`config.mk`:
```
export PLATFORM = ihp-sg13g2
export DESIGN_NAME = ddr_sample_reader
export DESIGN_NICKNAME = d
export VERILOG_FILES = /design/src/rtl/ddr_capture_pkg.sv /design/src/rtl/capture_word_unpacker.sv /design/src/rtl/ddr_sample_reader.sv
export SDC_FILE = /design/constraint.sdc
export NUM_CORES = 1
export LEC_CHECK = 0
export ABC_AREA = 0
export BUFFER_PORTS_ARGS = -buffer_cell sg13g2_buf_2
export CAP_MARGIN = 30
export CORE_MARGIN = 30
export CORE_UTILIZATION = 30
export CTS_CLUSTER_DIAMETER = 40
export DETAILED_ROUTE_END_ITERATION = 6
export HOLD_SLACK_MARGIN = 0.1
export PLACE_DENSITY = 0.55
export SETUP_SLACK_MARGIN = 0.15
export SYNTH_ARGS = -nofsm -noshare
export SYNTH_HDL_FRONTEND = slang
export SYNTH_HIERARCHICAL = 1
export SYNTH_SLANG_ARGS = --single-unit
```
`constraint.sdc`:
```
create_clock -name ddr_usrclk -period 2.1 [get_ports ddr_usrclk]
set_input_delay 0.42 -clock ddr_usrclk [delete_from_list [all_inputs] [get_ports ddr_usrclk]]
set_output_delay 0.42 -clock ddr_usrclk [all_outputs]
set_load 0.01 [all_outputs]
```
`src/rtl/ddr_capture_pkg.sv`:
```
`default_nettype none
// ============================================================================
// Module      : ddr_capture_pkg
// Description : Capture-word layout and MCB command constants shared by the
//               LPDDR capture writer and sample reader.
// Revision    : 1.0 - initial release
// ============================================================================
package ddr_capture_pkg;

    localparam int WORD_W           = 32;
    localparam int OR_BIT           = 31;
    localparam int TRIG_BIT         = 30;
    localparam int SAMPLE_W         = 10;
    localparam int SAMPLES_PER_WORD = 3;

    localparam logic [2:0] MCB_CMD_READ  = 3'b001;
    localparam logic [2:0] MCB_CMD_WRITE = 3'b000;

    localparam int BURST_WORDS_DEFAULT = 64;

    typedef logic [1:0] slot_t;

    typedef struct packed {
        logic                ovr;
        logic                trig;
        logic [SAMPLE_W-1:0] data;
    } capture_sample_t;

    // Flags are word-wide, so every slot of a word carries the same ovr/trig.
    function automatic capture_sample_t unpack_sample(input logic [WORD_W-1:0] word,
                                                      input slot_t             slot);
        capture_sample_t s;
        s.ovr  = word[OR_BIT];
        s.trig = word[TRIG_BIT];
        case (slot)
            2'd0:    s.data = word[SAMPLE_W-1:0];
            2'd1:    s.data = word[2*SAMPLE_W-1:SAMPLE_W];
            2'd2:    s.data = word[3*SAMPLE_W-1:2*SAMPLE_W];
            default: s.data = '0;
        endcase
        return s;
    endfunction

endpackage
`default_nettype wire

```
`src/rtl/capture_word_unpacker.sv`:
```
`default_nettype none
// ============================================================================
// Module      : capture_word_unpacker
// Description : Holds one capture word and streams its three samples with
//               valid/ready; requests the next word as the last slot leaves.
// Revision    : 1.0 - initial release
// ============================================================================
module capture_word_unpacker
    import ddr_capture_pkg::*;
(
    input  logic                clk,
    input  logic                rst,
    input  logic [WORD_W-1:0]   i_rd_data,
    input  logic                i_rd_empty,
    input  logic                i_pop_allowed,
    input  logic                i_discard,
    input  logic                i_ready,
    output logic                o_rd_en,
    output logic                o_valid,
    output logic [SAMPLE_W-1:0] o_data,
    output logic                o_or,
    output logic                o_trig,
    output logic                o_empty
);

    localparam slot_t c_LAST_SLOT = slot_t'(SAMPLES_PER_WORD - 1);

    logic [WORD_W-1:0] r_word;
    slot_t             r_slot;
    logic              r_valid;

    logic              w_accept;
    logic              w_last_accept;
    logic              w_pop;
    capture_sample_t   w_sample;

    assign w_accept      = r_valid & i_ready & ~i_discard;
    assign w_last_accept = w_accept & (r_slot == c_LAST_SLOT);
    // Refill on the same edge the last slot is taken, so words flow without a bubble.
    assign w_pop         = ~i_rd_empty & i_pop_allowed & (~r_valid | w_last_accept | i_discard);

    always_ff @(posedge clk) begin
        if (rst) begin
            r_word  <= '0;
            r_slot  <= '0;
            r_valid <= 1'b0;
        end else if (i_discard) begin
            r_word  <= '0;
            r_slot  <= '0;
            r_valid <= 1'b0;
        end else if (w_pop) begin
            r_word  <= i_rd_data;
            r_slot  <= '0;
            r_valid <= 1'b1;
        end else if (w_accept) begin
            if (w_last_accept) begin
                r_slot  <= '0;
                r_valid <= 1'b0;
            end else begin
                r_slot <= r_slot + slot_t'(1);
            end
        end
    end

    assign w_sample = unpack_sample(r_word, r_slot);

    assign o_rd_en  = w_pop;
    assign o_valid  = r_valid & ~i_discard;
    assign o_data   = w_sample.data;
    assign o_or     = w_sample.ovr;
    assign o_trig   = w_sample.trig;
    assign o_empty  = ~r_valid;

endmodule
`default_nettype wire

```
`src/rtl/ddr_sample_reader.sv`:
```
`default_nettype none
// ============================================================================
// Module      : ddr_sample_reader
// Description : Reads ADC capture words back from LPDDR over MCB port p2 in
//               single outstanding bursts and streams the unpacked samples.
// Revision    : 1.0 - initial release
// ============================================================================
module ddr_sample_reader
    import ddr_capture_pkg::*;
#(
    parameter int BURST_WORDS = BURST_WORDS_DEFAULT,
    parameter int ADDR_W      = 30,
    parameter int CNT_W       = 24
) (
    input  logic                ddr_usrclk,
    input  logic                ddr_usrreset,
    input  logic                start,
    input  logic                abort,
    input  logic [ADDR_W-1:0]   start_addr,
    input  logic [CNT_W-1:0]    num_words,
    output logic                busy,
    output logic                done,
    output logic                err,
    output logic                cmd_en,
    output logic [2:0]          cmd_instr,
    output logic [5:0]          cmd_bl,
    output logic [ADDR_W-1:0]   cmd_byte_addr,
    input  logic                cmd_full,
    output logic                rd_en,
    input  logic [WORD_W-1:0]   rd_data,
    input  logic                rd_empty,
    input  logic                rd_overflow,
    input  logic                rd_error,
    output logic [SAMPLE_W-1:0] sample_data,
    output logic                sample_or,
    output logic                sample_trig,
    output logic                sample_valid,
    input  logic                sample_ready
);

    localparam int c_BL_W = $clog2(BURST_WORDS + 1);

    localparam logic [1:0] c_ST_IDLE  = 2'd0;
    localparam logic [1:0] c_ST_CMD   = 2'd1;
    localparam logic [1:0] c_ST_DRAIN = 2'd2;
    localparam logic [1:0] c_ST_FLUSH = 2'd3;

    localparam logic [c_BL_W-1:0] c_BURST_MAX = c_BL_W'(BURST_WORDS);
    localparam logic [CNT_W-1:0]  c_BURST_CNT = CNT_W'(BURST_WORDS);

    logic [1:0]        r_state;
    logic [1:0]        w_state_next;

    logic [ADDR_W-1:0] r_addr;
    logic [CNT_W-1:0]  r_remaining;
    logic [c_BL_W-1:0] r_burst_left;
    logic              r_abort_pending;
    logic              r_err;
    logic              r_done;

    logic [c_BL_W-1:0] w_burst_len;
    logic [ADDR_W-1:0] w_addr_step;
    logic              w_start_go;
    logic              w_abort_now;
    logic              w_discard;
    logic              w_pop_allowed;
    logic              w_unpack_empty;
    logic              w_done_set;

    assign w_burst_len   = (r_remaining >= c_BURST_CNT) ? c_BURST_MAX
                                                        : r_remaining[c_BL_W-1:0];
    assign w_addr_step   = ADDR_W'(w_burst_len) << 2;
    assign w_start_go    = (r_state == c_ST_IDLE) & start & (num_words != '0);
    assign w_abort_now   = abort | r_abort_pending;
    // An abort in flight empties the unpacker and turns remaining pops into discards.
    assign w_discard     = (r_state != c_ST_IDLE) & w_abort_now;
    assign w_pop_allowed = (r_burst_left != '0);

    // ---------------- state register ----------------
    always_ff @(posedge ddr_usrclk) begin
        if (ddr_usrreset) begin
            r_state <= c_ST_IDLE;
        end else begin
            r_state <= w_state_next;
        end
    end

    // ---------------- next-state logic ----------------
    always_comb begin
        w_state_next = r_state;
        case (r_state)
            c_ST_IDLE: begin
                if (w_start_go) begin
                    w_state_next = c_ST_CMD;
                end
            end
            c_ST_CMD: begin
                if (w_abort_now) begin
                    w_state_next = c_ST_FLUSH;
                end else if (!cmd_full) begin
                    w_state_next = c_ST_DRAIN;
                end
            end
            c_ST_DRAIN: begin
                if (r_burst_left == '0) begin
                    w_state_next = ((r_remaining != '0) && !w_abort_now) ? c_ST_CMD
                                                                         : c_ST_FLUSH;
                end
            end
            c_ST_FLUSH: begin
                if (w_unpack_empty) begin
                    w_state_next = c_ST_IDLE;
                end
            end
            default: w_state_next = c_ST_IDLE;
        endcase
    end

    // ---------------- output logic ----------------
    always_comb begin
        cmd_en        = 1'b0;
        cmd_bl        = '0;
        cmd_byte_addr = '0;
        busy          = 1'b0;
        w_done_set    = 1'b0;
        case (r_state)
            c_ST_IDLE: begin
                w_done_set = start & (num_words == '0);
            end
            c_ST_CMD: begin
                busy          = 1'b1;
                cmd_bl        = 6'(w_burst_len - c_BL_W'(1));
                cmd_byte_addr = r_addr;
                cmd_en        = ~cmd_full & ~w_abort_now;
            end
            c_ST_DRAIN: begin
                busy = 1'b1;
            end
            c_ST_FLUSH: begin
                busy       = 1'b1;
                w_done_set = w_unpack_empty;
            end
            default: ;
        endcase
    end

    // ---------------- datapath ----------------
    always_ff @(posedge ddr_usrclk) begin
        if (ddr_usrreset) begin
            r_addr          <= '0;
            r_remaining     <= '0;
            r_burst_left    <= '0;
            r_abort_pending <= 1'b0;
            r_err           <= 1'b0;
            r_done          <= 1'b0;
        end else begin
            r_done <= w_done_set;

            if (w_start_go) begin
                r_addr      <= {start_addr[ADDR_W-1:2], 2'b00};
                r_remaining <= num_words;
            end else if (cmd_en) begin
                r_addr      <= r_addr + w_addr_step;
                r_remaining <= r_remaining - CNT_W'(w_burst_len);
            end

            if (cmd_en) begin
                r_burst_left <= w_burst_len;
            end else if (rd_en) begin
                r_burst_left <= r_burst_left - c_BL_W'(1);
            end

            // Aborts while idle are ignored, including one coincident with start.
            if (r_state == c_ST_IDLE) begin
                r_abort_pending <= 1'b0;
            end else if (abort) begin
                r_abort_pending <= 1'b1;
            end

            if ((r_state == c_ST_IDLE) && start) begin
                r_err <= 1'b0;
            end else if (rd_overflow | rd_error) begin
                r_err <= 1'b1;
            end
        end
    end

    capture_word_unpacker u_unpacker (
        .clk           (ddr_usrclk),
        .rst           (ddr_usrreset),
        .i_rd_data     (rd_data),
        .i_rd_empty    (rd_empty),
        .i_pop_allowed (w_pop_allowed),
        .i_discard     (w_discard),
        .i_ready       (sample_ready),
        .o_rd_en       (rd_en),
        .o_valid       (sample_valid),
        .o_data        (sample_data),
        .o_or          (sample_or),
        .o_trig        (sample_trig),
        .o_empty       (w_unpack_empty)
    );

    assign cmd_instr = MCB_CMD_READ;
    assign done      = r_done;
    assign err       = r_err;

endmodule
`default_nettype wire

```
Yosys cells after proc, flatten, opt, wreduce, memory -nomap -nowiden
Cells that the tools add are included. W data, S select, Z words.

Output and inout bits: 57. Word-level logic and storage cells: 93. Flip-flop bits (word level): 101. Input port bits: 95.

$add $sub $neg: 5. Mux-type cells: 24. Reductions and logical operators: 23. Eq/ne operators: 9. Bitwise gates (word level): 20. $lt $le $gt $ge: 1.

Operators by type and width (number): $mux W30 (3); $mux W24 (2); $reduce_bool A24 Y1 (2); $add A30 B9 Y30 (1); $pmux W10 S3 (1); $ge A24 B7 Y1 const B (1); $logic_not A24 Y1 (1); $sub A24 B7 Y24 (1); $mux W7 (3); $mux W2 (7); $and A1 B1 Y1 (11); $reduce_bool A2 Y1 (5); $pmux W2 S4 (1); $reduce_or A2 Y1 (4); $logic_not A7 Y1 (1); $reduce_bool A7 Y1 (1); $sub A7 B1 Y7 const B (1); $eq A2 B2 Y1 const B (3); $mux W6 (1); $ne A2 B2 Y1 const B (3); $reduce_or A3 Y1 (2); $sub A6 B1 Y6 const B (1); $mux W1 (5); $not A1 Y1 (5); other kinds (10) (16).

Logic depth before layout (Yosys ltp)
Gate-level depths: netlist (run 1).

Depth in word-level cells: 10. Depth in mapped cells: 15. Gate-level depth less buffers: 12.

By module
The synthesis (run 1) kept the hierarchy.

Modules (own cells, without submodules): ddr_sample_reader (instances 1, sequential area each 3135.3 um^2, cells each 584, area an instance 8156.8 um^2); capture_word_unpacker (instances 1, sequential area each 1714.6 um^2, cells each 207, area an instance 3654.2 um^2).

Worst setup path before layout (run 1)
OpenSTA, ideal clock, no wires.

Path kind: input-to-reg. Start point: input abort. End point: register r_burst_left[6]. Data arrival time: 1.780 ns. Required time: 1.978 ns. Slack: 0.198 ns. Path buffers: 2. Library setup time: 0.122 ns. Stages on the path: 14. Cell sequence: nor2_1 nor2_1 nor2b_2 a21o_1 buf_8 inv_16 buf_16 nor2b_1 nand2_1 nor3_1 nor2b_1 xor2_1 o21ai_1 nor2_1.

Longest elaborated chain between the ends: 9. Elaborated cells on any way between the ends: 13. Those cells by class: mux: 2; bitwise: 10; reduce/logical: 1.

RTL lines: start, declared (RTL line ddr_sample_reader.sv:18) `input logic abort,`; $or A1 B1 Y1 * (RTL line ddr_sample_reader.sv:74) `assign w_abort_now = abort | r_abort_pending;`; $and A1 B1 Y1 * (RTL line ddr_sample_reader.sv:76) `assign w_discard = (r_state != c_ST_IDLE) & w_abort_now;`; net w_discard (RTL line ddr_sample_reader.sv:65) `logic w_discard;`; $not A1 Y1 (RTL line capture_word_unpacker.sv:37) `assign w_accept = r_valid & i_ready & ~i_discard;`; $and A1 B1 Y1 (RTL line capture_word_unpacker.sv:37); $and A1 B1 Y1 (RTL line capture_word_unpacker.sv:38) `assign w_last_accept = w_accept & (r_slot == c_LAST_SLOT);`; $or A1 B1 Y1 (RTL line capture_word_unpacker.sv:40) `assign w_pop = ~i_rd_empty & i_pop_allowed & (~r_valid | w_last_accept | i_discard);`; $or A1 B1 Y1 * (RTL line capture_word_unpacker.sv:40); $and A1 B1 Y1 * (RTL line capture_word_unpacker.sv:40); net rd_en (RTL line ddr_sample_reader.sv:29) `output logic rd_en,`; $reduce_bool A2 Y1 (no source line) *; end signal, assigned (RTL line ddr_sample_reader.sv:168) `r_burst_left <= w_burst_len;`; end signal, assigned (RTL line ddr_sample_reader.sv:170) `r_burst_left <= r_burst_left - c_BL_W'(1);`; end, declared (RTL line ddr_sample_reader.sv:56) `logic [c_BL_W-1:0] r_burst_left;`.

The timed path passes the listed nets; every way through them passes the cells marked *. A chain may end at the register's enable or synchronous reset.

Worst setup path after layout (run 1)
Start point: register r_remaining[14]. End point: output cmd_bl[0].

Longest elaborated chain between the ends: 4.

RTL lines: start, declared (RTL line ddr_sample_reader.sv:55) `logic [CNT_W-1:0] r_remaining;`; start signal, assigned (RTL line ddr_sample_reader.sv:161) `r_remaining <= num_words;`; start signal, assigned (RTL line ddr_sample_reader.sv:164) `r_remaining <= r_remaining - CNT_W'(w_burst_len);`; $ge A24 B7 Y1 (RTL line ddr_sample_reader.sv:70) `assign w_burst_len = (r_remaining >= c_BURST_CNT) ? c_BURST_MAX`; $mux W7 (RTL line ddr_sample_reader.sv:70); $sub A6 B1 Y6 (RTL line ddr_sample_reader.sv:132) `cmd_bl = 6'(w_burst_len - c_BL_W'(1));`; $mux W6 (RTL line ddr_sample_reader.sv:126) `case (r_state)`; end, declared (RTL line ddr_sample_reader.sv:26) `output logic [5:0] cmd_bl,`.

Every way passes these cells.

==> flow_metrics.tcl, run 1 <==
set metrics [dict create \
    crit_required_ps 1680 \
    synth-main-ff-cell "sg13g2_dfrbpq_1" \
    root_buffer "sg13g2_buf_8" \
    maximum_number_of_pins_on_one_net_before_global_route_repair 17 \
    fp.dieH_um 258 \
    rows 52 \
    fin_util 0.377 \
    sequential_cell_area_um2 4850 \
    post_synth_instance_area_um2 11800 \
    detail_route.vias_per_cell 5.61 \
    finalSetupViolCount 0 \
    p_leak_uw 1.57 \
    clk_pin_slew_ps 30 \
    worst-setup-path-type "reg2out" \
    floorplan.tapcells 0 \
    maxSlewHeadroom 0.885 \
    worst_ep_arrival_time_ps 1390 \
    timing.critical_path.to_type "output pin" \
    cp-start-kind "flip-flop" \
    timing_hold_violations_final 0 \
    number_of_antenna_violations_at_the_first_check_in_global_routing 0 \
    synth_top_area_cell "sg13g2_dfrbpq_1" \
    io_buffer_count 144 \
    gp_routability_congestion 0.548 \
    run_status "complete, but fails checks" \
    clock-sinks 99 \
    finalPower_uw 7240 \
    design_area_um2 14700 \
    period_minus_slack_ps 1810 \
    bufs_on_longest_clock_path 2 \
    post_drt_wl_per_cell_um 27.8 \
    combined_area_of_the_multi_input_logic_cells_um2 6030 \
    number_of_filler_cells_placed_in_the_layout 2569 \
    wirelength_um 30400 \
    finalClockSkew_ps 3.39 \
    num_vias 6118 \
    report.final.slew_viol_count 0 \
    gr-usage-all-layers 0.0597 \
    critical_path.max_fanout 8 \
    die_w_um 258 \
    worst_pin_slew_ps 288 \
    totalNegativeSetupSlack_ps 0 \
    route.antenna.remaining_nets 0 \
    area_growth_syn_to_layout_pct 24.0 \
    dp_hpwl_um 25100 \
    postCtsHoldBufs 0 \
    drive_gt1_frac 0.229 \
    cts.htree.levels 4 \
    netlist_top_cells_area "sg13g2_dfrbpq_1, sg13g2_nand2_1, sg13g2_a21oi_1, sg13g2_and2_1, sg13g2_a21oi_2" \
    initial_core_util 0.304 \
    worst_skew_pair.late_latency_ps 300 \
    period_share 0.861 \
    yosysUniqueCellTypes 41 \
    drc 0 \
    postSynthCellCount 791 \
    gr-total-overflow 0 \
    yosys_warnings 4 \
    ff2ff_setup_slack_ps 340 \
    drt_iter0_drc 245 \
    insertedDiodeCount 0 \
    worst_hold_slack_ps 287 \
    maxClockFrequency_ghz 0.553 \
    peakVddDrop_uv 13100 \
    cap_violations 0 \
    seq_cells_post_synth 99 \
    die-area_um2 66800 \
    path_category_of_the_worst_min_delay_check "in2reg" \
    dpl_cell_area_um2 13700 \
    core_region_area_um2 38900 \
    io-pin-count 152 \
    fanout_violations 1 \
    clock_tree_from_tritoncts "done" \
    grt_first_pass_wirelength_um 44900 \
    total_clock_buffers_created_by_cts 17 \
    yosysSeqAreaShare 0.411 \
    via_count_of_the_first_global_routing_pass 6307 \
    violated_checks "fanout limit" \
    cellPowerDensity_nw_per_um2 494 \
    postSynthAreaPerCell_um2 14.9 \
    grt_setup_unrepaired "no" \
    firstDrtPassIters 4 \
    finish.net_count 1175 \
    synth_top_area_frac 0.411 \
]
[report_power, final]
group / switching (µW) / internal [µW]
Sequential: 236 / 3130
Clock: 615 / 1160
Combinational: 1230 / 871
[per-stage QoR]
stage | worst slack [ps] | std cells
finish | 292 | 1091
global route | 153 | 1091
CTS | 158 | 1087
detailed placement | 141 | 1057
global placement | 153 | 1057
floorplan | 198 | 892
[cell type report]
cell class | count | area share
multi-input cells | 602 | 0.411
inverters | 12 | 0.00644
flip-flops and latches | 99 | 0.331
repair buffers | 244 | 0.144
clock inverters | 13 | 0.00483
clock buffers | 17 | 0.0511
tie cells | 104 | 0.0515
[per-layer routing]
metal   share of wire  wire [µm]  track usage  vias up
Metal1              -          -            -     3284
Metal2           0.51      15500        0.139     2764
Metal3           0.47      14400        0.103       70
Metal4          0.015        444            0        0
Metal5              0          0            0        -
[state kept, by name, indices dropped and copies added (netlist names), 2 cells and up]
signal and flops:
r_addr 28, r_burst_left 7, r_remaining 24, r_state 2, u_unpacker/r_slot 2, u_unpacker/r_word 32
[cells in the mapped netlist (2+ instances only)]
cell,n
sg13g2_and2_1,58
sg13g2_nor2b_1,22
sg13g2_buf_2,11
sg13g2_nor2_1,47
sg13g2_and3_1,4
sg13g2_nand3_1,34
sg13g2_a21oi_2,31
sg13g2_o21ai_1,43
sg13g2_tiehi,2
sg13g2_xnor2_1,11
sg13g2_a21oi_1,69
sg13g2_dfrbpq_1,99
sg13g2_nand2b_1,11
sg13g2_nand2_1,92
sg13g2_nor4_2,3
sg13g2_nand4_1,7
sg13g2_xor2_1,6
sg13g2_mux2_1,7
sg13g2_nor4_1,8
sg13g2_buf_16,3
sg13g2_buf_4,7
sg13g2_inv_1,11
sg13g2_or2_1,8
sg13g2_or4_1,2
sg13g2_and4_1,6
sg13g2_and4_2,2
sg13g2_a21o_1,13
sg13g2_nor3_1,27
sg13g2_buf_8,7
sg13g2_a22oi_1,20
sg13g2_nand2_2,29
sg13g2_nand3b_1,21
sg13g2_buf_1,47
sg13g2_a221oi_1,16
[final timing paths]
kind                   startpoint                   end  cells after the start
min reg2reg  u_unpacker/r_word[2]  u_unpacker/r_word[2]                      2
max reg2reg            r_state[0]       r_burst_left[6]                     12
min                    rd_data[9]  u_unpacker/r_word[9]                      3
max               r_remaining[14]             cmd_bl[0]                      7
[placed cells by master, fill, tap and decap left out, types with 4 or more instances in the layout]
| master | synthesis | final |
|---|---|---|
| sg13g2_nor4_2 | 3 | 4 |
| sg13g2_buf_2 | 11 | 151 |
| sg13g2_mux2_1 | 7 | 7 |
| sg13g2_nor3_1 | 27 | 26 |
| sg13g2_nor4_1 | 8 | 7 |
| sg13g2_inv_1 | 11 | 24 |
| sg13g2_buf_4 | 7 | 6 |
| sg13g2_nand2_1 | 92 | 92 |
| sg13g2_a21oi_1 | 69 | 69 |
| sg13g2_nand3_1 | 34 | 34 |
| sg13g2_nand2b_1 | 11 | 11 |
| sg13g2_a21o_1 | 13 | 12 |
| sg13g2_dfrbpq_1 | 99 | 98 |
| sg13g2_a21oi_2 | 31 | 31 |
| sg13g2_a22oi_1 | 20 | 20 |
| sg13g2_a221oi_1 | 16 | 16 |
| sg13g2_nor2_1 | 47 | 47 |
| sg13g2_and2_1 | 58 | 58 |
| sg13g2_nand4_1 | 7 | 7 |
| sg13g2_and4_1 | 6 | 6 |
| sg13g2_nor2b_1 | 22 | 21 |
| sg13g2_buf_1 | 47 | 86 |
| sg13g2_or2_1 | 8 | 8 |
| sg13g2_o21ai_1 | 43 | 43 |
| sg13g2_xnor2_1 | 11 | 11 |
| sg13g2_tiehi | 2 | 100 |
| sg13g2_and3_1 | 4 | 4 |
| sg13g2_nand2_2 | 29 | 29 |
| sg13g2_nand3b_1 | 21 | 21 |
| sg13g2_tielo | 1 | 4 |
| sg13g2_buf_16 | 3 | 16 |
| sg13g2_xor2_1 | 6 | 6 |
[timing repair]
item / in CTS / in global routing
setup buffers: 0 / 4
setup endpoints to repair: 11 / 24
cloned: 0 / 0
pin swaps: 0 / 3
gates resized for setup: 3 / 8
endpoints found under the hold margin: 0 / 0
[worst max-delay path, stage by stage, from the launching register on]
cell and delay, ps:
sg13g2_dfrbpq_1 210, sg13g2_nor4_2 180, sg13g2_nand4_1 150, sg13g2_buf_2 130, sg13g2_nor2_1 90, sg13g2_buf_4 140, sg13g2_a21oi_1 70, sg13g2_buf_2 100
[logic make-up after synthesis]
group | synth area share
other | 0.00184
DFF | 0.411
buffers and inverters | 0.0794
muxes | 0.0124
AOI/OAI and AO/OA | 0.176
and+or+nand+nor | 0.299
xor gates and xnor gates | 0.0209
(Power assumes the default switching activity.)
==> run 2, diff against run 1 <==
TNS_END_PERCENT = 30   (was unset)
clock period = 2.3 ns   (was 2.1 ns; I/O delays follow)
==> run 2 against run 1 <==
The flow still finishes with violations (fanout limit). Critical path depth fell by 1. Combinational power fell by 12%. Power fell by 9.6%. Critical path type unchanged. Critical endpoint is now cmd_byte_addr[15]. Largest power group unchanged. Highest routed layer is now Metal5.
==> flow_metrics.tcl, run 2 (synthesis gave the netlist of run 1 again) <==
set metrics [dict create \
    bufs_on_longest_clock_path 2 \
    worstPathCellList "nor2b_1 > buf_1 > buf_2 > buf_1 > and2_1 > buf_2" \
    critPathMaxStageDelay_ps 260 \
    fanout_violations 1 \
    gr-usage-all-layers 0.0605 \
    cp_slowest_cell "sg13g2_dfrbpq_1" \
    p_leak_uw 1.59 \
    fin_util 0.372 \
    drc 0 \
    die_w_um 258 \
    floorplan.tapcells 0 \
    worstSetupEndpoint "cmd_byte_addr[15]" \
    clk_pin_slew_ps 30 \
    most-common-layout-cells "sg13g2_buf_2, sg13g2_tiehi, sg13g2_dfrbpq_1, sg13g2_nand2_1, sg13g2_buf_1" \
    core_region_area_um2 38900 \
    post_drt_wl_per_cell_um 28.2 \
    detail_route.vias_per_cell 5.72 \
    ff2ff_path_depth 8 \
    cp-start-kind "flip-flop" \
    crit_required_ps 1840 \
    maximum_number_of_pins_on_one_net_before_global_route_repair 17 \
    number_of_antenna_violations_at_the_first_check_in_global_routing 0 \
    comb_power_share 0.281 \
    totalNegativeSetupSlack_ps 0 \
    report.final.slew_viol_count 0 \
    worst_r2r_endpoint "r_addr[22]" \
    worst_skew_pair.late_latency_ps 300 \
    power_report.internal_total_uw 4650 \
    violated_checks "fanout limit" \
    gr-total-overflow 0 \
    regMostFlops "u_unpacker/r_word" \
    rows 52 \
    wirelength_um 30200 \
    fp.dieH_um 258 \
    leading_cell_type_in_the_layout_fill_and_taps_excluded "sg13g2_buf_2" \
    grt_setup_unrepaired "yes" \
    worst-setup-path-type "reg2out" \
    drive_gt1_frac 0.222 \
    peakVddDrop_uv 8700 \
    maxClockFrequency_ghz 0.502 \
    io-pin-count 152 \
    finalSetupViolCount 0 \
    run_status "complete, but fails checks" \
    top_regs "u_unpacker/r_word (32), r_addr (28), r_remaining (24)" \
    finalClockSkew_ps 4.80 \
    root_buffer "sg13g2_buf_8" \
    path_category_of_the_worst_min_delay_check "reg2reg" \
    timing_hold_violations_final 0 \
    route.antenna.remaining_nets 0 \
    finish.net_count 1158 \
    worstSetupPathDepth 6 \
    crit_start "r_state[0]" \
    maxSlewHeadroom 0.853 \
    dp_hpwl_um 24800 \
    clock-sinks 99 \
    firstDrtPassIters 4 \
    via_count_of_the_first_global_routing_pass 6475 \
    die-area_um2 66800 \
    drt_iter0_drc 275 \
    grt_first_pass_wirelength_um 45500 \
    cellPowerDensity_nw_per_um2 453 \
    timing.critical_path.to_type "output pin" \
    sequential_cell_area_um2 4850 \
    number_of_filler_cells_placed_in_the_layout 2547 \
    period_minus_slack_ps 1990 \
    combined_area_of_the_multi_input_logic_cells_um2 6010 \
    ff2ff_setup_slack_ps 360 \
    total_clock_buffers_created_by_cts 17 \
    power_switching_share 0.288 \
    gp_routability_congestion 0.546 \
    period_share 0.867 \
    power.net_switching_uw 1890 \
    clockPowerShare 0.249 \
    critical-path-top-delay-family "buffers and inverters" \
    cap_violations 0 \
    io_buffer_count 144 \
    power.sequential.fraction 0.470 \
    largest_reg_flops 32 \
    worst_pin_slew_ps 369 \
    insertedDiodeCount 0 \
    critical_path.max_fanout 8 \
    worst_ep_arrival_time_ps 1530 \
    clock_tree_from_tritoncts "done" \
    cp.buffers_inverters 4 \
    cts_setup_buffers 0 \
    r2r_start "r_remaining[16]" \
    initial_core_util 0.304 \
    cts.htree.levels 4 \
    num_vias 6144 \
    area_growth_syn_to_layout_pct 22.3 \
]
run 2: worst min path at each step:
stage	start	to	slack (ps)	depth (start not counted)
2_1_floorplan	u_unpacker/r_word[2]	u_unpacker/r_word[2]	280	2
3_3_place_gp	u_unpacker/r_word[4]	u_unpacker/r_word[4]	290	2
3_5_place_dp	u_unpacker/r_word[4]	u_unpacker/r_word[4]	290	2
4_1_cts	rd_data[9]	u_unpacker/r_word[9]	290	3
5_1_grt	rd_data[14]	u_unpacker/r_word[14]	300	3
6_report	u_unpacker/r_word[4]	u_unpacker/r_word[4]	300	2
run 2: through the flow:
stage	cells	power, µW	hold WS (ps)	setup slack (ps)	area, µm²
2_1_floorplan	892	4450	276	358	12500
3_3_place_gp	1044	4940	288	212	13600
6_report	1074	6540	300	306	14400
4_1_cts	1074	6620	295	200	14400
5_1_grt	1074	6920	296	149	14400
3_5_place_dp	1044	4950	294	204	13600
run 2: routing by layer:
layer,GRT usage,vias up,wire length (µm),share of wire
Metal5,0,-,2,0.000066
Metal4,0,2,682,0.023
Metal3,0.104,90,14500,0.48
Metal2,0.141,2797,15100,0.50
Metal1,-,3255,-,-
run 2: cell type report:
cell class                      count  area share
Multi-Input combinational cell    602       0.416
Sequential cell                    99       0.336
Timing Repair Buffer              227       0.133
Tie cell                          104      0.0523
Clock buffer                       17      0.0519
Inverter                           12     0.00653
Clock inverter                     13     0.00490
run 2: timing repair:
action	in CTS	in global routing
setup endpoints to repair	0	20
hold endpoints to repair	0	0
gates resized for setup	0	2
hold buffers	0	0
run 2: power by group through the flow:
stage	logic, µW	clock network, µW	registers [µW]
CTS	1860	1680	3080
finish	1840	1630	3080
global placement	1840	0	3100
global route	2060	1750	3120
floorplan	1470	0	2990
detailed placement	1850	0	3100
run 2: tightest hold or removal path, stage by stage, from the launching register on:
cell and delay, ps:
sg13g2_dfrbpq_1 170, sg13g2_nand2_1 30, sg13g2_a21oi_1 50
